[config.mk]
export PLATFORM = ihp-sg13g2
export DESIGN_NAME = param_pipe_core
export DESIGN_NICKNAME = d
export VERILOG_FILES = /design/src/rtl/param_pipe_core.sv
export SDC_FILE = /design/constraint.sdc
export NUM_CORES = 1
export LEC_CHECK = 0
export ABC_AREA = 1
export ABC_CLOCK_PERIOD_IN_PS = 1950
export BUFFER_PORTS_ARGS = -buffer_cell sg13g2_buf_2
export CORE_AREA = 18 18 332 241
export CTS_BUF_LIST = sg13g2_buf_8
export DETAILED_ROUTE_END_ITERATION = 7
export DIE_AREA = 0 0 350 259
export PLACE_DENSITY = 0.82
export SYNTH_ARGS = -nofsm -noshare
export SYNTH_HDL_FRONTEND = slang
export SYNTH_SLANG_ARGS = --single-unit
[constraint.sdc]
create_clock -name clk -period 1.95 [get_ports clk]
set_input_delay 0.39 -clock clk [delete_from_list [all_inputs] [get_ports clk]]
set_output_delay 0.39 -clock clk [all_outputs]
set_load 0.01 [all_outputs]
[src/rtl/param_pipe_core.sv]
// param_pipe_core: 4-stage (IF/ID/EX/WB) 16-bit-instruction core with an
// NUM_REGS x DATA_W register file, IMEM_DEPTH x 16 instruction memory and
// DMEM_DEPTH x DATA_W data memory. Build option: define PIPE_CORE_FWD_EN to
// forward EX/WB results into ID operands; without it, RAW hazards stall ID.
// Ports: clk, rst_n (async active-low); run (level, 1 = execute, 0 = idle /
// program load); imem_we/imem_waddr/imem_wdata (instruction load, IDLE only);
// dbg_raddr/dbg_rdata (combinational register peek, 0 beyond NUM_REGS);
// pc (fetch address); halted (HALT state); retired (saturating count of
// retired non-bubble, non-HALT instructions, cleared when a run starts).
// Instruction: opcode[15:13] rd[12:10] rs[9:7] imm[6:0].
// 000 ADD, 001 SUB, 010 LOAD, 011 STORE, 100 ADDI, 111 HALT, others NOP.

module param_pipe_core #(
  parameter int DATA_W     = 8,
  parameter int NUM_REGS   = 4,
  parameter int IMEM_DEPTH = 16,
  parameter int DMEM_DEPTH = 16
) (
  input  logic                          clk,
  input  logic                          rst_n,
  input  logic                          run,
  input  logic                          imem_we,
  input  logic [$clog2(IMEM_DEPTH)-1:0] imem_waddr,
  input  logic [15:0]                   imem_wdata,
  input  logic [2:0]                    dbg_raddr,
  output logic [DATA_W-1:0]             dbg_rdata,
  output logic [$clog2(IMEM_DEPTH)-1:0] pc,
  output logic                          halted,
  output logic [15:0]                   retired
);

  localparam int IA = $clog2(IMEM_DEPTH);
  localparam int DA = $clog2(DMEM_DEPTH);

  typedef enum logic [1:0] {S_IDLE, S_RUN, S_HALT} state_e;

  // Decoded operation; K_NOP also covers opcodes naming a nonexistent register.
  typedef enum logic [2:0] {
    K_NOP, K_ADD, K_SUB, K_LOAD, K_STORE, K_ADDI, K_HALT
  } kind_e;

  typedef struct packed {
    logic        vld;
    logic [15:0] ins;
  } ifid_t;

  typedef struct packed {
    logic              vld;
    kind_e             kind;
    logic [2:0]        rd;
    logic [DATA_W-1:0] a;     // rd value (also STORE data)
    logic [DATA_W-1:0] b;     // rs value or zero-extended imm
    logic [DA-1:0]     addr;  // imm truncated to the data-memory range
  } idex_t;

  typedef struct packed {
    logic              vld;   // non-bubble, non-HALT: counts as retired
    logic              we;
    logic [2:0]        rd;
    logic [DATA_W-1:0] val;
  } exwb_t;

  state_e            state_q, state_d;
  logic [IA-1:0]     pc_q, pc_d;
  logic [15:0]       ret_q, ret_d;
  ifid_t             ifid_q, ifid_d;
  idex_t             idex_q, idex_d;
  exwb_t             exwb_q, exwb_d;
  logic [DATA_W-1:0] regs_q [NUM_REGS];
  logic [15:0]       imem [IMEM_DEPTH];
  logic [DATA_W-1:0] dmem [DMEM_DEPTH];

  // Pipeline only advances (and only commits writes) in RUN with run held.
  logic go;
  assign go = (state_q == S_RUN) && run;

  // ---------------- ID: decode ----------------
  logic [2:0] id_op, id_rd, id_rs;
  logic       id_rd_ok, id_rs_ok;
  kind_e      id_kind;
  logic       id_use_rd, id_use_rs;

  assign id_op    = ifid_q.ins[15:13];
  assign id_rd    = ifid_q.ins[12:10];
  assign id_rs    = ifid_q.ins[9:7];
  assign id_rd_ok = int'(id_rd) < NUM_REGS;
  assign id_rs_ok = int'(id_rs) < NUM_REGS;

  always_comb begin
    id_kind = K_NOP;
    if (ifid_q.vld) begin
      case (id_op)
        3'b000:  if (id_rd_ok && id_rs_ok) id_kind = K_ADD;
        3'b001:  if (id_rd_ok && id_rs_ok) id_kind = K_SUB;
        3'b010:  if (id_rd_ok) id_kind = K_LOAD;
        3'b011:  if (id_rd_ok) id_kind = K_STORE;
        3'b100:  if (id_rd_ok) id_kind = K_ADDI;
        3'b111:  id_kind = K_HALT;
        default: id_kind = K_NOP;
      endcase
    end
    // rd is a source for everything that reads it; rs only for ADD/SUB.
    id_use_rd = id_kind inside {K_ADD, K_SUB, K_STORE, K_ADDI};
    id_use_rs = id_kind inside {K_ADD, K_SUB};
  end

  // ---------------- hazard detection ----------------
  logic ex_wr, wb_wr, wb_we;
  logic a_ex, a_wb, b_ex, b_wb;

  assign ex_wr = idex_q.vld && (idex_q.kind inside {K_ADD, K_SUB, K_LOAD, K_ADDI});
  assign wb_wr = exwb_q.vld && exwb_q.we;
  assign wb_we = go && wb_wr;

  assign a_ex = id_use_rd && ex_wr && (idex_q.rd == id_rd);
  assign a_wb = id_use_rd && wb_wr && (exwb_q.rd == id_rd);
  assign b_ex = id_use_rs && ex_wr && (idex_q.rd == id_rs);
  assign b_wb = id_use_rs && wb_wr && (exwb_q.rd == id_rs);

  // ---------------- register read with WB write-through ----------------
  logic [DATA_W-1:0] rf_a, rf_b;

  always_comb begin
    rf_a = '0;
    rf_b = '0;
    for (int i = 0; i < NUM_REGS; i++) begin
      if (id_rd == i[2:0]) rf_a = regs_q[i];
      if (id_rs == i[2:0]) rf_b = regs_q[i];
    end
    if (wb_we && (exwb_q.rd == id_rd)) rf_a = exwb_q.val;
    if (wb_we && (exwb_q.rd == id_rs)) rf_b = exwb_q.val;
  end

  // ---------------- EX ----------------
  logic [DATA_W-1:0] ex_res;
  logic              ex_halt, dmem_we;

  always_comb begin
    ex_res = '0;
    case (idex_q.kind)
      K_ADD, K_ADDI: ex_res = idex_q.a + idex_q.b;
      K_SUB:         ex_res = idex_q.a - idex_q.b;
      // Combinational read: a STORE committed last cycle is already visible.
      K_LOAD:        ex_res = dmem[idex_q.addr];
      default:       ex_res = '0;
    endcase
  end

  assign ex_halt = idex_q.vld && (idex_q.kind == K_HALT);
  assign dmem_we = go && idex_q.vld && (idex_q.kind == K_STORE);

  // ---------------- operand select / stall ----------------
  logic [DATA_W-1:0] opnd_a, opnd_rs, opnd_b;
  logic              id_stall;

`ifdef PIPE_CORE_FWD_EN
  // Youngest producer wins: EX result over WB result over register file.
  assign opnd_a   = a_ex ? ex_res : (a_wb ? exwb_q.val : rf_a);
  assign opnd_rs  = b_ex ? ex_res : (b_wb ? exwb_q.val : rf_b);
  assign id_stall = 1'b0;
`else
  // A WB match also stalls, so a back-to-back dependency costs two cycles.
  assign opnd_a   = rf_a;
  assign opnd_rs  = rf_b;
  assign id_stall = a_ex | a_wb | b_ex | b_wb;
`endif

  assign opnd_b = (id_kind == K_ADDI) ? {{(DATA_W-7){1'b0}}, ifid_q.ins[6:0]} : opnd_rs;

  // ---------------- FSM next state and pipeline advance ----------------
  always_comb begin
    state_d = state_q;
    pc_d    = pc_q;
    ret_d   = ret_q;
    ifid_d  = ifid_q;
    idex_d  = idex_q;
    exwb_d  = exwb_q;

    case (state_q)
      S_IDLE: begin
        pc_d   = '0;
        ifid_d = '0;
        idex_d = '0;
        exwb_d = '0;
        if (run) begin
          state_d = S_RUN;
          ret_d   = '0;
        end
      end

      S_RUN: begin
        if (!run) begin
          // Abandon whatever is in flight; register file is kept.
          state_d = S_IDLE;
          pc_d    = '0;
          ifid_d  = '0;
          idex_d  = '0;
          exwb_d  = '0;
        end else begin
          if (exwb_q.vld && (ret_q != 16'hFFFF)) ret_d = ret_q + 16'd1;

          exwb_d.vld = idex_q.vld && !ex_halt;
          exwb_d.we  = idex_q.vld && (idex_q.kind inside {K_ADD, K_SUB, K_LOAD, K_ADDI});
          exwb_d.rd  = idex_q.rd;
          exwb_d.val = ex_res;

          if (ex_halt) begin
            // Everything younger than HALT is squashed; the older one in WB
            // commits on this same edge.
            state_d = S_HALT;
            ifid_d  = '0;
            idex_d  = '0;
          end else if (id_stall) begin
            idex_d = '0;
          end else begin
            idex_d.vld  = ifid_q.vld;
            idex_d.kind = id_kind;
            idex_d.rd   = id_rd;
            idex_d.a    = opnd_a;
            idex_d.b    = opnd_b;
            idex_d.addr = ifid_q.ins[DA-1:0];
            ifid_d.vld  = 1'b1;
            ifid_d.ins  = imem[pc_q];
            pc_d        = pc_q + IA'(1);
          end
        end
      end

      S_HALT: begin
        ifid_d = '0;
        idex_d = '0;
        exwb_d = '0;
        if (!run) begin
          state_d = S_IDLE;
          pc_d    = '0;
        end
      end

      default: begin
        state_d = S_IDLE;
        pc_d    = '0;
        ifid_d  = '0;
        idex_d  = '0;
        exwb_d  = '0;
      end
    endcase
  end

  always_ff @(posedge clk or negedge rst_n) begin
    if (!rst_n) begin
      state_q <= S_IDLE;
      pc_q    <= '0;
      ret_q   <= '0;
      ifid_q  <= '0;
      idex_q  <= '0;
      exwb_q  <= '0;
      for (int i = 0; i < NUM_REGS; i++) regs_q[i] <= '0;
    end else begin
      state_q <= state_d;
      pc_q    <= pc_d;
      ret_q   <= ret_d;
      ifid_q  <= ifid_d;
      idex_q  <= idex_d;
      exwb_q  <= exwb_d;
      for (int i = 0; i < NUM_REGS; i++) begin
        if (wb_we && (exwb_q.rd == i[2:0])) regs_q[i] <= exwb_q.val;
      end
    end
  end

  // Memories are not reset; reset only clears the core state.
  always_ff @(posedge clk) begin
    if (imem_we && (state_q == S_IDLE)) imem[imem_waddr] <= imem_wdata;
  end

  always_ff @(posedge clk) begin
    if (dmem_we) dmem[idex_q.addr] <= idex_q.a;
  end

  // ---------------- outputs ----------------
  always_comb begin
    dbg_rdata = '0;
    for (int i = 0; i < NUM_REGS; i++) begin
      if (dbg_raddr == i[2:0]) dbg_rdata = regs_q[i];
    end
  end

  assign pc      = pc_q;
  assign halted  = (state_q == S_HALT);
  assign retired = ret_q;

endmodule

==> impl_summary.log, run 1 <==
[metrics] result of the run: finished with violations
[metrics] failing checks: max-fanout violations
[metrics] kind of capture point of the worst setup path: flop
[metrics] wire length on Metal2: between 40000 and 50000 um
[metrics] synthesized cell area: approximately 42000 um^2
[metrics] IO Port Bufs: 55
[metrics] final period utilization: between 90 and 100%
[metrics] number of storage elements in the synthesis netlist: about 500
[metrics] tightest slew margin relative to the limit: between 70% and 80%
[metrics] placeable core region: 68700 um^2
[metrics] dominant cell by count in the synthesized netlist: nand2_1
[metrics] layout cell share with drive strength beyond 1: under 10%
[metrics] endpoint required time on the critical path: 2.15 ns
[metrics] wire length of the first global-routing pass: 139000 um
[metrics] syn avg cell area: approximately 16 um^2
[metrics] share of the core filled with cells in the final layout: between 70% and 80%
[metrics] Metal3 WL: roughly 45000 um
[metrics] Clock Skews: 0.00957 ns
[metrics] number of hold-slack violations in the final timing report: 0
[metrics] final RePlAce weighted congestion: between 0.5 and 0.6
[metrics] Metal4 layer wire length in the routed design: 3670 um
[metrics] Chip Height: ~260 um
[metrics] portion of the post-synthesis area used by sequential elements: a little under three fifths
[metrics] total power draw: roughly 24 mW
[metrics] vias in the first global route: ~20000
[metrics] Clk Tree Root Cell: buf_8
[metrics] routed vias: between 20000 and 25000
[metrics] DR top layer: Metal5
[metrics] remaining number of nets flagged by the antenna check after routing: 0
[metrics] Final min period: 1.93 ns
[metrics] dominant cell type by area after synthesis: dfrbpq_1
[metrics] number of cell rows: 58
[metrics] worst setup slack before clock tree synthesis: -0.0667 ns
[metrics] global routing usage summed across all routing layers: around an eighth
[metrics] iteration-0 DRC count of the detailed router: approximately 1300
[metrics] leftover overflow at the end of global routing: 0
[metrics] routed wire length: ~91000 um
[metrics] die span in x: between 300 and 400 um
[metrics] area grow syn2layout: 15.0%
[metrics] TritonCTS clock tree: built
[metrics] Max clock buf depth: 3
[metrics] CTS sink count: between 400 and 500
[metrics] largest net degree at the start of global routing: 17
[metrics] slew at the pin closest to its max-slew limit: between 0.5 and 0.6 ns
[metrics] maxcap violations: 0
[metrics] biggest area contributors in the synthesized netlist: dfrbpq_1, nand2_1, o21ai_1
[metrics] final net count: ~3300
[metrics] main flop type after synthesis: dfrbpq_1
[metrics] initial standard-cell utilization of the core: between 60% and 70%
[metrics] synthesized netlist cell count: around 2700
[metrics] least setup slack across all paths after layout: between 0.015 and 0.02 ns
[metrics] average via count per standard cell: 6.23
[metrics] arrival time of the worst setup path: between 2 and 2.5 ns
[metrics] class of the most critical setup path: flop to flop
[metrics] total of endpoints with negative setup slack in the final report: 0
[metrics] power per unit of standard cell area: around 500 nW/um^2
[metrics] final total negative setup slack: 0 ns
[metrics] Taps Inserted: 0
[metrics] antenna violations before repair: 0
[metrics] number of levels in the clock H-tree: 4
[metrics] maximum net fanout on the critical path: 8
[metrics] number of clock buffers inserted by TritonCTS: 79
[metrics] die area: approximately 91000 um^2
[metrics] detailed-placement wirelength estimate: between 60000 and 70000 um
[metrics] CTS Hold Buffers Added: 0
[metrics] Max VDD drop: approximately 14 mV
[metrics] diode count: 0
[metrics] number of remaining DRC errors: 0
[metrics] clock insertion delay at the later pin of the skew report: around 0.35 ns
[metrics] synth warn: 1
[metrics] type of origin of the critical path: flop
[metrics] number of top-level pins: 56
[metrics] leakage power of the design: approximately 1500 nW
[metrics] share of Yosys cell area claimed by the top area cell type: roughly 57%
[metrics] wire length per cell: 27.5 um
[metrics] number of detailed-route iterations in the first pass: 5
[metrics] Distinct cells, synth: 32
[metrics] number of max-slew violations in the final report: 0
[metrics] clock-pin slew on the worst setup and hold paths: 0.03 ns
[metrics] Synth top cells by count: nand2_1, o21ai_1, dfrbpq_1
[metrics] HP Class: primary input to flop
[metrics] unrepaired setup endpoints after global routing: true
[metrics] max-fanout violation count: 1
[metrics] fmax: between 500 and 600 MHz
-- worst max-delay path, stage by stage (launching register included) --
cell	delay [ns]
dfrbpq_2	0.21
nand3_1	0.12
nor2_2	0.09
nand2_2	0.07
nor2_2	0.08
nand2_2	0.08
nor2_2	0.08
nand2_2	0.07
nor2_2	0.08
nand2_2	0.07
nor2_2	0.08
nand2_2	0.08
nor2_2	0.09
nand2_2	0.06
o21ai_1	0.13
nand2_2	0.08
nand2_2	0.06
inv_4	0.06
buf_8	0.09
o21ai_1	0.10
-- where the power goes --
group | internal, mW | switching [mW] | total (mW)
logic | 0.966 | 1.72 | 2.69
registers | 15.5 | 0.511 | 16.0
clock network | 3.06 | 2.55 | 5.61
total | 19.5 | 4.78 | 24.3
-- final timing paths --
check                                  startpoint                     end  slack [ns]  cells after the start
setup / recovery           retired[0]$_DFFE_PN0P_  retired[3]$_DFFE_PN0P_        0.02                     19
hold / removal                     imem_wdata[12]   imem[8][12]$_DFFE_PP_        0.25                      3
min in group asynchronous                   rst_n  regs_q[11]$_DFFE_PN0P_        0.30                      1
setup reg to reg           retired[0]$_DFFE_PN0P_  retired[3]$_DFFE_PN0P_        0.02                     19
hold reg to reg              imem[7][1]$_DFFE_PP_    imem[7][1]$_DFFE_PP_        0.29                      2
max in group asynchronous                   rst_n  regs_q[25]$_DFFE_PN0P_        1.11                      3
-- what timing repair did --
| action | in CTS | in global routing |
|---|---|---|
| setup buffers | 1 | 24 |
| gates resized for setup | 2 | 24 |
| pin swaps | 3 | 14 |
| setup endpoints to repair | 9 | 124 |
| hold endpoints to repair | 0 | 0 |
-- layer usage --
| layer | GRT usage [%] | vias to the layer above |
|---|---|---|
| Metal3 | 23.0 | 759 |
| Metal2 | 28.8 | 9634 |
| Metal5 | 0 | - |
| Metal1 | - | 10200 |
| Metal4 | 0.0998 | 19 |
-- cells in the final DEF, fill, tap and decap left out, types with 5 or more instances in the layout --
cell / count
nand2_1: 639
o21ai_1: 512
dfrbpq_1: 492
tiehi: 384
buf_1: 303
inv_1: 166
a22oi_1: 119
nand3_1: 117
a21oi_1: 105
buf_8: 89
buf_2: 84
nor2_1: 67
nand2b_1: 44
a21o_1: 21
nor3_1: 20
nand4_1: 17
xnor2_1: 16
nor4_1: 16
buf_4: 13
nor2_2: 12
nor2b_1: 12
a221oi_1: 12
nand2_2: 12
and3_1: 11
xor2_1: 6
nand3b_1: 5
-- logic make-up after synthesis --
kind of cell,after synthesis,share of synthesized area [%]
DFF,495,57.3
xor gates and xnor gates,22,0.754
other,1,0.0171
and+or+nand+nor,977,18.2
AOI/OAI and AO/OA,772,17.4
muxes,2,0.0857
buffers and inverters,400,6.26
-- per-stage QoR --
| step | area (um^2) | std cells | hold WS (ns) |
|---|---|---|---|
| after floorplan | 45100 | 3052 | 0.266 |
| after global placement | 46500 | 3202 | 0.275 |
| after detailed placement | 46500 | 3202 | 0.279 |
| after CTS | 48400 | 3285 | 0.222 |
| after global routing | 48700 | 3309 | 0.210 |
| final | 48700 | 3309 | 0.248 |
-- cell type report --
| type | instances | area [um^2] |
|---|---|---|
| inverter | 167 | 916 |
| timing repair buffer | 408 | 3340 |
| fill | 3127 | 20000 |
| clock inverter | 1 | 5.44 |
| multi-input combinational | 1773 | 15500 |
| sequential | 495 | 24300 |
| clock buffer | 81 | 1910 |
| tie | 384 | 2790 |
-- sequential cells by signal, summed over array words and instances, names as in the netlist --
name,flops
imem,256
dmem,128
regs_q,32
idex_q,27
retired,16
exwb_q,13
ifid_q,8
pc,4
id_op,3
id_rd,3
id_rs,3
state_q,2
No activity file was read; power rests on OpenSTA's default activity.
==> inputs of run 2 (changes only) <==
==> config.mk (replaced) <==
export PLATFORM = ihp-sg13g2
export DESIGN_NAME = param_pipe_core
export DESIGN_NICKNAME = d
export VERILOG_FILES = /design/src/rtl/param_pipe_core.sv
export SDC_FILE = /design/constraint.sdc
export NUM_CORES = 1
export LEC_CHECK = 0
export ABC_AREA = 0
export ABC_CLOCK_PERIOD_IN_PS = 1950
export BUFFER_PORTS_ARGS = -buffer_cell sg13g2_buf_2
export CORE_AREA = 18 18 335 243
export CTS_BUF_LIST = sg13g2_buf_8
export DETAILED_ROUTE_END_ITERATION = 7
export DIE_AREA = 0 0 353 261
export PLACE_DENSITY = 0.83
export SYNTH_ARGS = -nofsm -noshare
export SYNTH_HDL_FRONTEND = slang
export SYNTH_SLANG_ARGS = --single-unit
==> run 2 against run 1 <==
- the flow still finishes with violations (max-fanout violations)
- final cell count fell by 26%
- routed wire length decreased by 12%
- power shrank 2.6%
- fmax increased by 4.6%
- count of clock-buffer cells in the layout stayed put
- sequential power barely moved
- design area is 1.3% higher
- highest routed layer is now Metal4
==> impl_summary.log, run 2 <==
[metrics] CP dominant cell by count: o21ai_1
[metrics] Register Area: 24300 um^2 (about the same)
[metrics] routed wire length: 79600 um (-12%)
[metrics] total area of multi-input combinational cells: 17600 um^2 (+13%)
[metrics] share of synthesized area spent on multiplexers: 27.2% (+27 points)
[metrics] power per unit of standard cell area: 480 nW/um^2 (-3.9%)
[metrics] leftover overflow at the end of global routing: 0 (unchanged)
[metrics] worst reg2reg endpoint: pc[3]$_DFFE_PN0P_
[metrics] detailed-placement wirelength estimate: 60600 um (-13%)
[metrics] share of total power consumed by net switching: 16.3% (-3.3 points)
[metrics] Clk Tree Root Cell: buf_8
[metrics] result of the run: finished with violations
[metrics] xor/xnor share of the synthesized area: 1.13% (+0.37 points)
[metrics] fmax: 541 MHz (+4.6%)
[metrics] clock insertion delay at the later pin of the skew report: 0.34 ns (about the same)
[metrics] kind of capture point of the worst setup path: flop
[metrics] arrival time of the worst setup path: 2.05 ns (-0.09 ns)
[metrics] startpoint of the worst hold path: run
[metrics] max-fanout violation count: 1 (unchanged)
[metrics] IO Port Bufs: 55 (unchanged)
[metrics] iteration-0 DRC count of the detailed router: 612 (-53%)
[metrics] Sw Pwr: 3.86 mW (-19%)
[metrics] CTS sink count: 495 (unchanged)
[metrics] dominant cell by count in the synthesized netlist: dfrbpq_1
[metrics] number of clock buffers inserted by TritonCTS: 79 (unchanged)
[metrics] number of storage elements in the synthesis netlist: 495 (unchanged)
[metrics] depth of the most critical reg-to-reg path: 11 (-8)
[metrics] Max VDD drop: 5.71 mV (-60%)
[metrics] HP Class: primary input to flop
[metrics] number of hold-slack violations in the final timing report: 0 (unchanged)
[metrics] fraction of power consumed by the clock network: 23.6% (+0.5 points)
[metrics] Max clock buf depth: 3 (unchanged)
[metrics] maximum net fanout on the critical path: 8 (unchanged)
[metrics] TritonCTS clock tree: built
[metrics] layout cell share with drive strength beyond 1: 8.98% (+2.4 points)
[metrics] number of cell rows: 59 (+1.7%)
[metrics] final period utilization: 94.8% (-4.4 points)
[metrics] final RePlAce weighted congestion: 0.501 (-5.2%)
[metrics] worst r2r src: idex_q[23]$_DFF_PN0_
[metrics] placeable core region: 70500 um^2 (+2.7%)
[metrics] Clock Skews: 0.0110 ns (+0.00140 ns)
[metrics] max FFs per register: 256 (unchanged)
[metrics] share of Yosys cell area claimed by the top area cell type: 55.4% (-1.9 points)
[metrics] cell-by-cell listing of the critical path: inv_2, nor2_1, o21ai_1, nor4_1, o21ai_1, a221oi_1, buf_2, buf_2, a21o_1, o21ai_1, a221oi_1
[metrics] largest stage delay on the critical path: 0.23 ns (+0.02 ns)
[metrics] global routing usage summed across all routing layers: 11.2% (-1.7 points)
[metrics] Distinct cells, synth: 37 (+16%)
[metrics] Chip Height: 261 um (+0.77%)
[metrics] most used cells in the layout excluding fill and tap cells: dfrbpq_1, mux2_1, tiehi
[metrics] setup slack of the worst register-to-register path: 0.10 ns (+0.09 ns)
[metrics] area grow syn2layout: 12.7%
[metrics] number of cells traversed by the worst hold path: 3 (unchanged)
[metrics] type of origin of the critical path: flop
[metrics] slowest cell on the critical path: dfrbpq_1
[metrics] portion of the post-synthesis area used by sequential elements: 55.4% (-1.9 points)
[metrics] dominant combinational cell family by area after synthesis: multiplexers
[metrics] wire length of the first global-routing pass: 122000 um (-12%)
[metrics] wire length per cell: 32.5 um (+18%)
[metrics] clock-pin slew on the worst setup and hold paths: 0.03 ns (about the same)
[metrics] routed vias: 15400 (-25%)
[metrics] largest net degree at the start of global routing: 17 (unchanged)
[metrics] remaining number of nets flagged by the antenna check after routing: 0 (unchanged)
[metrics] combinational power share: 8.7% (-2.3 points)
[metrics] syn avg cell area: 23.2 um^2 (+46%)
[metrics] initial standard-cell utilization of the core: 62.0% (+0.40 points)
[metrics] vias in the first global route: 16800 (-17%)
[metrics] Internal Pwr Total: 19.8 mW (+1.4%)
[metrics] maxcap violations: 0 (unchanged)
[metrics] Taps Inserted: 0 (unchanged)
[metrics] number of levels in the clock H-tree: 4 (unchanged)
[metrics] biggest area contributors in the synthesized netlist: dfrbpq_1, mux2_1, mux4_1
[metrics] number of fill cells: 2958 (-5.4%)
[metrics] die span in x: 353 um (+0.86%)
[metrics] sequential share of power: 67.7% (+1.8 points)
[metrics] synthesized cell area: 43800 um^2 (+3.3%)
[metrics] register ranked first by flip-flop count: imem
[metrics] endpoint required time on the critical path: 2.16 ns (about the same)
[metrics] slew at the pin closest to its max-slew limit: 0.430 ns (-0.105 ns)
[metrics] failing checks: max-fanout violations
[metrics] number of max-slew violations in the final report: 0 (unchanged)
[metrics] total of endpoints with negative setup slack in the final report: 0 (unchanged)
[metrics] synthesized netlist cell count: 1884 (-29%)
[metrics] tightest slew margin relative to the limit: 82.8% (+4.2 points)
[metrics] CTS Hold Buffers Added: 0 (unchanged)
[metrics] die area: 92100 um^2 (+1.6%)
[metrics] post-route cell area: 49300 um^2 (+1.3%)
[metrics] Final min period: 1.85 ns (-0.0851 ns)
[metrics] Synth top cells by count: dfrbpq_1, mux2_1, buf_1
[metrics] number of top-level pins: 56 (unchanged)
[metrics] synth warn: 1 (unchanged)
[metrics] leakage power of the design: 1640 nW (+8.5%)
[metrics] antenna violations before repair: 0 (unchanged)
[metrics] average via count per standard cell: 6.31 (+1.2%)
[metrics] main flop type after synthesis: dfrbpq_1
[metrics] number of remaining DRC errors: 0 (unchanged)
[metrics] number of detailed-route iterations in the first pass: 5 (unchanged)
[metrics] simple-gate area share of the yosys netlist: 7.58% (-11 points)
[metrics] endpoint of the worst hold-timing path: pc[3]$_DFFE_PN0P_
[metrics] most common cell after layout, fill and taps aside: dfrbpq_1
[metrics] dominant cell type by area after synthesis: dfrbpq_1
[metrics] diode count: 0 (unchanged)
[metrics] final net count: 2475 (-26%)
[metrics] worst setup slack before clock tree synthesis: 0.0700 ns (+0.137 ns)
[metrics] class of the most critical setup path: flop to flop
[metrics] registers with the most flip-flops: imem: 256 flops, dmem: 128 flops, regs_q: 32 flops
[metrics] least setup slack across all paths after layout: 0.102 ns (+0.0851 ns)
[metrics] fraction of the mapped netlist area in compound gates: 4.20% (-13 points)
[metrics] post-detailed-placement cell area: 47300 um^2 (+1.8%)
==> run 2: changes by cell type after synthesis, sizes merged, moves of 22 or more <==
| cell | before | now |
|---|---|---|
| o21ai | 512 | 120 |
| nor2 | 79 | 115 |
| mux2 | 2 | 425 |
| and2 | 2 | 25 |
| mux4 | 0 | 110 |
| a22oi | 119 | 8 |
| nor2b | 12 | 36 |
| nor3 | 20 | 42 |
| a21oi | 108 | 29 |
| inv | 167 | 24 |
| nand3 | 117 | 20 |
| nand2 | 651 | 91 |
==> run 2: routing by layer <==
layer	wire, um	vias up	GRT usage (%)
Metal2	36600	7280	23.4
Metal4	1240	0	0.0646
Metal3	41700	227	21.3
Metal5	0	-	0
Metal1	-	7936	-
==> run 2: kinds of logic after synthesis <==
kind of cell           count (synthesis)
AO/OA/AOI/OAI                        185
XOR/XNOR                              34
buffers and inverters                240
flip-flops                           495
multiplexers                         535
other                                  1
AND/OR/NAND/NOR                      394
==> run 2: worst max-delay path by stage <==
stage / from / slack [ns] / cells past startpoint / end
5_1_grt: idex_q[23]$_DFF_PN0_ / -0.01 / 11 / pc[3]$_DFFE_PN0P_
4_1_cts: retired[1]$_DFFE_PN0P_ / 0.07 / 11 / retired[12]$_DFFE_PN0P_
3_3_place_gp: run / 0.13 / 10 / dmem[0][7]$_DFFE_PP_
2_1_floorplan: retired[0]$_DFFE_PN0P_ / 0.02 / 16 / retired[6]$_DFFE_PN0P_
3_5_place_dp: run / 0.07 / 10 / dmem[4][7]$_DFFE_PP_
6_report: idex_q[23]$_DFF_PN0_ / 0.10 / 11 / pc[3]$_DFFE_PN0P_
==> run 2: power by group through the flow <==
stage / logic, mW / clock network, mW / registers [mW]
2_1_floorplan: 1.66 / 0 / 15.9
3_3_place_gp: 1.96 / 0 / 16.1
3_5_place_dp: 2.02 / 0 / 16.2
4_1_cts: 2.04 / 5.59 / 16.0
5_1_grt: 2.25 / 5.95 / 16.1
6_report: 2.07 / 5.58 / 16.0
==> run 2: area by class of cell <==
cell class                 count  share of cell area, %
clock buffer                  81                   3.87
clock inverter                 1                 0.0110
inverter                      24                  0.272
multi-input combinational   1148                   35.6
sequential                   495                   49.2
tie                          384                   5.65
timing repair buffer         316                   5.41
==> run 2: critical path: cells and delay by family (launching register included) <==
| family | cells | cell delay (ns) |
|---|---|---|
| AOI/OAI and AO/OA | 6 | 0.78 |
| buffers and inverters | 3 | 0.35 |
| DFF | 1 | 0.23 |
| and+or+nand+nor | 2 | 0.34 |
==> run 2: through the flow <==
step	power (mW)	hold WS [ns]	utilization, %	cells	TNS [ns]
final	23.7	0.245	69.9	2449	0
after global routing	24.3	0.197	69.9	2449	-0.0168
after CTS	23.7	0.217	69.8	2443	0
after floorplan	17.6	0.262	-	2267	0
after global placement	18.1	0.271	67.1	2361	0
after detailed placement	18.2	0.277	67.1	2361	0
==> run 2: what timing repair did <==
item                                    CTS  global route
setup buffers                             0             6
resized for setup                         0             8
endpoints found under the setup margin    0            33
==> inputs of run 3 (changes only) <==
--- a/config.mk
+++ b/config.mk
@@ -8,11 +8,13 @@
 export ABC_AREA = 0
 export ABC_CLOCK_PERIOD_IN_PS = 1950
 export BUFFER_PORTS_ARGS = -buffer_cell sg13g2_buf_2
-export CORE_AREA = 18 18 335 243
+export CORE_AREA = 18 18 242 334
 export CTS_BUF_LIST = sg13g2_buf_8
+export CTS_CLUSTER_DIAMETER = 30
 export DETAILED_ROUTE_END_ITERATION = 7
-export DIE_AREA = 0 0 353 261
+export DIE_AREA = 0 0 260 352
 export PLACE_DENSITY = 0.83
+export RECOVER_POWER = 100
 export SYNTH_ARGS = -nofsm -noshare
 export SYNTH_HDL_FRONTEND = slang
 export SYNTH_SLANG_ARGS = --single-unit
==> run 3 against run 2 <==
- the run still ends with max-fanout violations unresolved
- sequential power about the same
- sequential cell count unchanged
- critical path depth down 1
- largest cell class unchanged
==> impl_summary.log, run 3 (synthesized netlist as in run 2, its figures left out) <==
[metrics] result of the run: finished with violations
[metrics] failing checks: max-fanout violations
[metrics] most common cell after layout, fill and taps aside: dfrbpq_1
[metrics] fraction of power consumed by the clock network: 33.9% (+10 points)
[metrics] number of clock buffers inserted by TritonCTS: 120 (+52%)
[metrics] clock-pin slew on the worst setup and hold paths: 0.03 ns (about the same)
[metrics] endpoint of the worst hold-timing path: pc[3]$_DFFE_PN0P_
[metrics] post-route cell area: 51300 um^2 (+4.1%)
[metrics] Crit path max-delay family: simple AND/OR/NAND/NOR gates
[metrics] max-fanout violation count: 1 (unchanged)
[metrics] maximum net fanout on the critical path: 8 (unchanged)
[metrics] arrival time of the worst setup path: 2.10 ns (+0.05 ns)
[metrics] worst reg2reg endpoint: retired[6]$_DFFE_PN0P_
[metrics] final period utilization: 95.0% (+0.20 points)
[metrics] layout cell share with drive strength beyond 1: 10.3% (+1.3 points)
[metrics] wire length per cell: 31.2 um (-3.8%)
[metrics] diode count: 0 (unchanged)
[metrics] antenna violations before repair: 0 (unchanged)
[metrics] registers with the most flip-flops: imem: 256 flops, dmem: 128 flops, regs_q: 32 flops
[metrics] cell-by-cell listing of the critical path: and4_1, and4_1, and2_2, and4_2, nand4_1, nand2_2, a21o_2, buf_2, a21o_1, a21o_1
[metrics] global routing usage summed across all routing layers: 11.5% (+0.38 points)
[metrics] number of fill cells: 2736 (-7.5%)
[metrics] type of origin of the critical path: flop
[metrics] routed vias: 16200 (+4.9%)
[metrics] fmax: 540 MHz (-0.21%)
[metrics] final RePlAce weighted congestion: 0.506 (+1.1%)
[metrics] number of max-slew violations in the final report: 0 (unchanged)
[metrics] buffers and inverters on the worst path: 1 (-2)
[metrics] Clock Skews: 0.0157 ns (+0.00468 ns)
[metrics] wire length of the first global-routing pass: 124000 um (+1.1%)
[metrics] Sw Pwr: 4.68 mW (+21%)
[metrics] Max clock buf depth: 3 (unchanged)
[metrics] number of detailed-route iterations in the first pass: 5 (unchanged)
[metrics] maxcap violations: 0 (unchanged)
[metrics] Clk Tree Root Cell: buf_8
[metrics] max FFs per register: 256 (unchanged)
[metrics] combinational power share: 7.6% (-1.1 points)
[metrics] Final min period: 1.85 ns (+0.00386 ns)
[metrics] startpoint of the worst hold path: run
[metrics] least setup slack across all paths after layout: 0.0980 ns (-0.00386 ns)
[metrics] kind of capture point of the worst setup path: flop
[metrics] slowest cell on the critical path: dfrbpq_1
[metrics] final net count: 2521 (+1.9%)
[metrics] CTS Hold Buffers Added: 0 (unchanged)
[metrics] HP Class: primary input to flop
[metrics] IO Port Bufs: 55 (unchanged)
[metrics] detailed-placement wirelength estimate: 60700 um (+0.16%)
[metrics] placeable core region: 70200 um^2 (-0.52%)
[metrics] CTS sink count: 495 (unchanged)
[metrics] depth of the most critical reg-to-reg path: 10 (-1)
[metrics] vias in the first global route: 16700 (-0.69%)
[metrics] largest stage delay on the critical path: 0.23 ns (about the same)
[metrics] post-detailed-placement cell area: 47600 um^2 (+0.49%)
[metrics] number of levels in the clock H-tree: 4 (unchanged)
[metrics] clock insertion delay at the later pin of the skew report: 0.37 ns (+0.03 ns)
[metrics] average via count per standard cell: 6.28 (-0.36%)
[metrics] number of hold-slack violations in the final timing report: 0 (unchanged)
[metrics] area grow syn2layout: 17.3%
[metrics] unrepaired setup endpoints after global routing: false
[metrics] setup slack of the worst register-to-register path: 0.1 ns (about the same)
[metrics] Chip Height: 352 um (+35%)
[metrics] final total negative setup slack: 0 ns (unchanged)
[metrics] TritonCTS clock tree: built
[metrics] endpoint required time on the critical path: 2.20 ns (+0.04 ns)
[metrics] initial standard-cell utilization of the core: 62.4% (+0.33 points)
[metrics] most used cells in the layout excluding fill and tap cells: dfrbpq_1, mux2_1, tiehi
[metrics] count of non-filler cells in the finished layout: 2578 (+5.3%)
[metrics] worst setup slack before clock tree synthesis: 0.0221 ns (-0.0479 ns)
[metrics] count of placed standard cells including taps: 2367 (+0.25%)
[metrics] Taps Inserted: 0 (unchanged)
[metrics] remaining number of nets flagged by the antenna check after routing: 0 (unchanged)
[metrics] die span in x: 260 um (-26%)
[metrics] largest net degree at the start of global routing: 17 (unchanged)
[metrics] leakage power of the design: 1550 nW (-5.3%)
[metrics] Internal Pwr Total: 22.7 mW (+15%)
[metrics] worst r2r src: retired[0]$_DFFE_PN0P_
[metrics] register ranked first by flip-flop count: imem
[metrics] iteration-0 DRC count of the detailed router: 912 (+49%)
[metrics] number of top-level pins: 56 (unchanged)
[metrics] power per unit of standard cell area: 534 nW/um^2 (+11%)
[metrics] sequential share of power: 58.5% (-9.2 points)
[metrics] slew at the pin closest to its max-slew limit: 0.487 ns (+0.0562 ns)
[metrics] share of total power consumed by net switching: 17.1% (+0.74 points)
[metrics] tightest slew margin relative to the limit: 80.6% (-2.2 points)
[metrics] Max VDD drop: 5.65 mV (-1.0%)
[metrics] leftover overflow at the end of global routing: 0 (unchanged)
[metrics] Register Area: 24200 um^2 (about the same)
[metrics] die area: 91500 um^2 (-0.67%)
[metrics] number of cell rows: 83 (+41%)
[metrics] number of cells traversed by the worst hold path: 3 (unchanged)
[metrics] class of the most critical setup path: flop to flop
[metrics] number of remaining DRC errors: 0 (unchanged)
[metrics] total of endpoints with negative setup slack in the final report: 0 (unchanged)
[metrics] routed wire length: 80600 um (+1.2%)
[metrics] Min Hold Slack: 0.224 ns (-0.0208 ns)
[metrics] total area of multi-input combinational cells: 17600 um^2 (about the same)
-- run 3: cell types whose count changed in the layout (fill, tap and decap cells not counted), sizes merged --
cell	delta
buf	+79
inv	+50
-- run 3: what timing repair did --
item | CTS | global route
setup buffers | 0 | 5
endpoints found under the setup margin | 5 | 56
pin swaps | 0 | 2
gates resized for setup | 1 | 8
-- run 3: worst min-delay path: cells and delay by family --
family	cells	cell delay [ns]
AO/OA/AOI/OAI	1	0.04
buffers and inverters	2	0.12
-- run 3: power groups by stage --
stage | clock network [mW] | registers [mW] | logic, mW
after floorplan | 0 | 15.9 | 1.66
after global placement | 0 | 16.1 | 1.97
after detailed placement | 0 | 16.2 | 2.04
after CTS | 9.28 | 16.0 | 2.07
after global routing | 9.71 | 16.1 | 2.26
final | 9.28 | 16.0 | 2.08
-- run 3: how the worst max path moves through the flow --
stage	startpoint	to	cells after the start
floorplan	retired[0]$_DFFE_PN0P_	retired[6]$_DFFE_PN0P_	16
global placement	state_q[0]$_DFFE_PN0P_	imem[13][7]$_DFFE_PP_	5
detailed placement	state_q[0]$_DFFE_PN0P_	imem[0][4]$_DFFE_PP_	6
CTS	retired[0]$_DFFE_PN0P_	retired[6]$_DFFE_PN0P_	10
global route	state_q[0]$_DFFE_PN0P_	imem[9][8]$_DFFE_PP_	8
finish	retired[0]$_DFFE_PN0P_	retired[6]$_DFFE_PN0P_	10
-- run 3: metrics by stage --
step / utilization (%) / power [mW]
after floorplan: - / 17.6
after global placement: 67.8 / 18.1
after detailed placement: 67.8 / 18.2
after CTS: 73.6 / 27.4
after global routing: 73.2 / 28.1
final: 73.2 / 27.4
-- run 3: per-layer routing --
layer | part of all wire, % | track usage, % | wire, um
Metal2 | 58 | 32.6 | 47000
Metal3 | 36 | 15.0 | 29300
Metal4 | 5.3 | 0.795 | 4250
Metal5 | 0 | 0 | 0
-- run 3: area by class of cell --
type / instances / area share (%)
tie cells: 384 / 5.43
multi-input cells: 1148 / 34.2
clock buffers: 155 / 7.12
flip-flops and latches: 495 / 47.2
clock inverters: 51 / 0.820
inverters: 24 / 0.261
repair buffers: 321 / 4.93
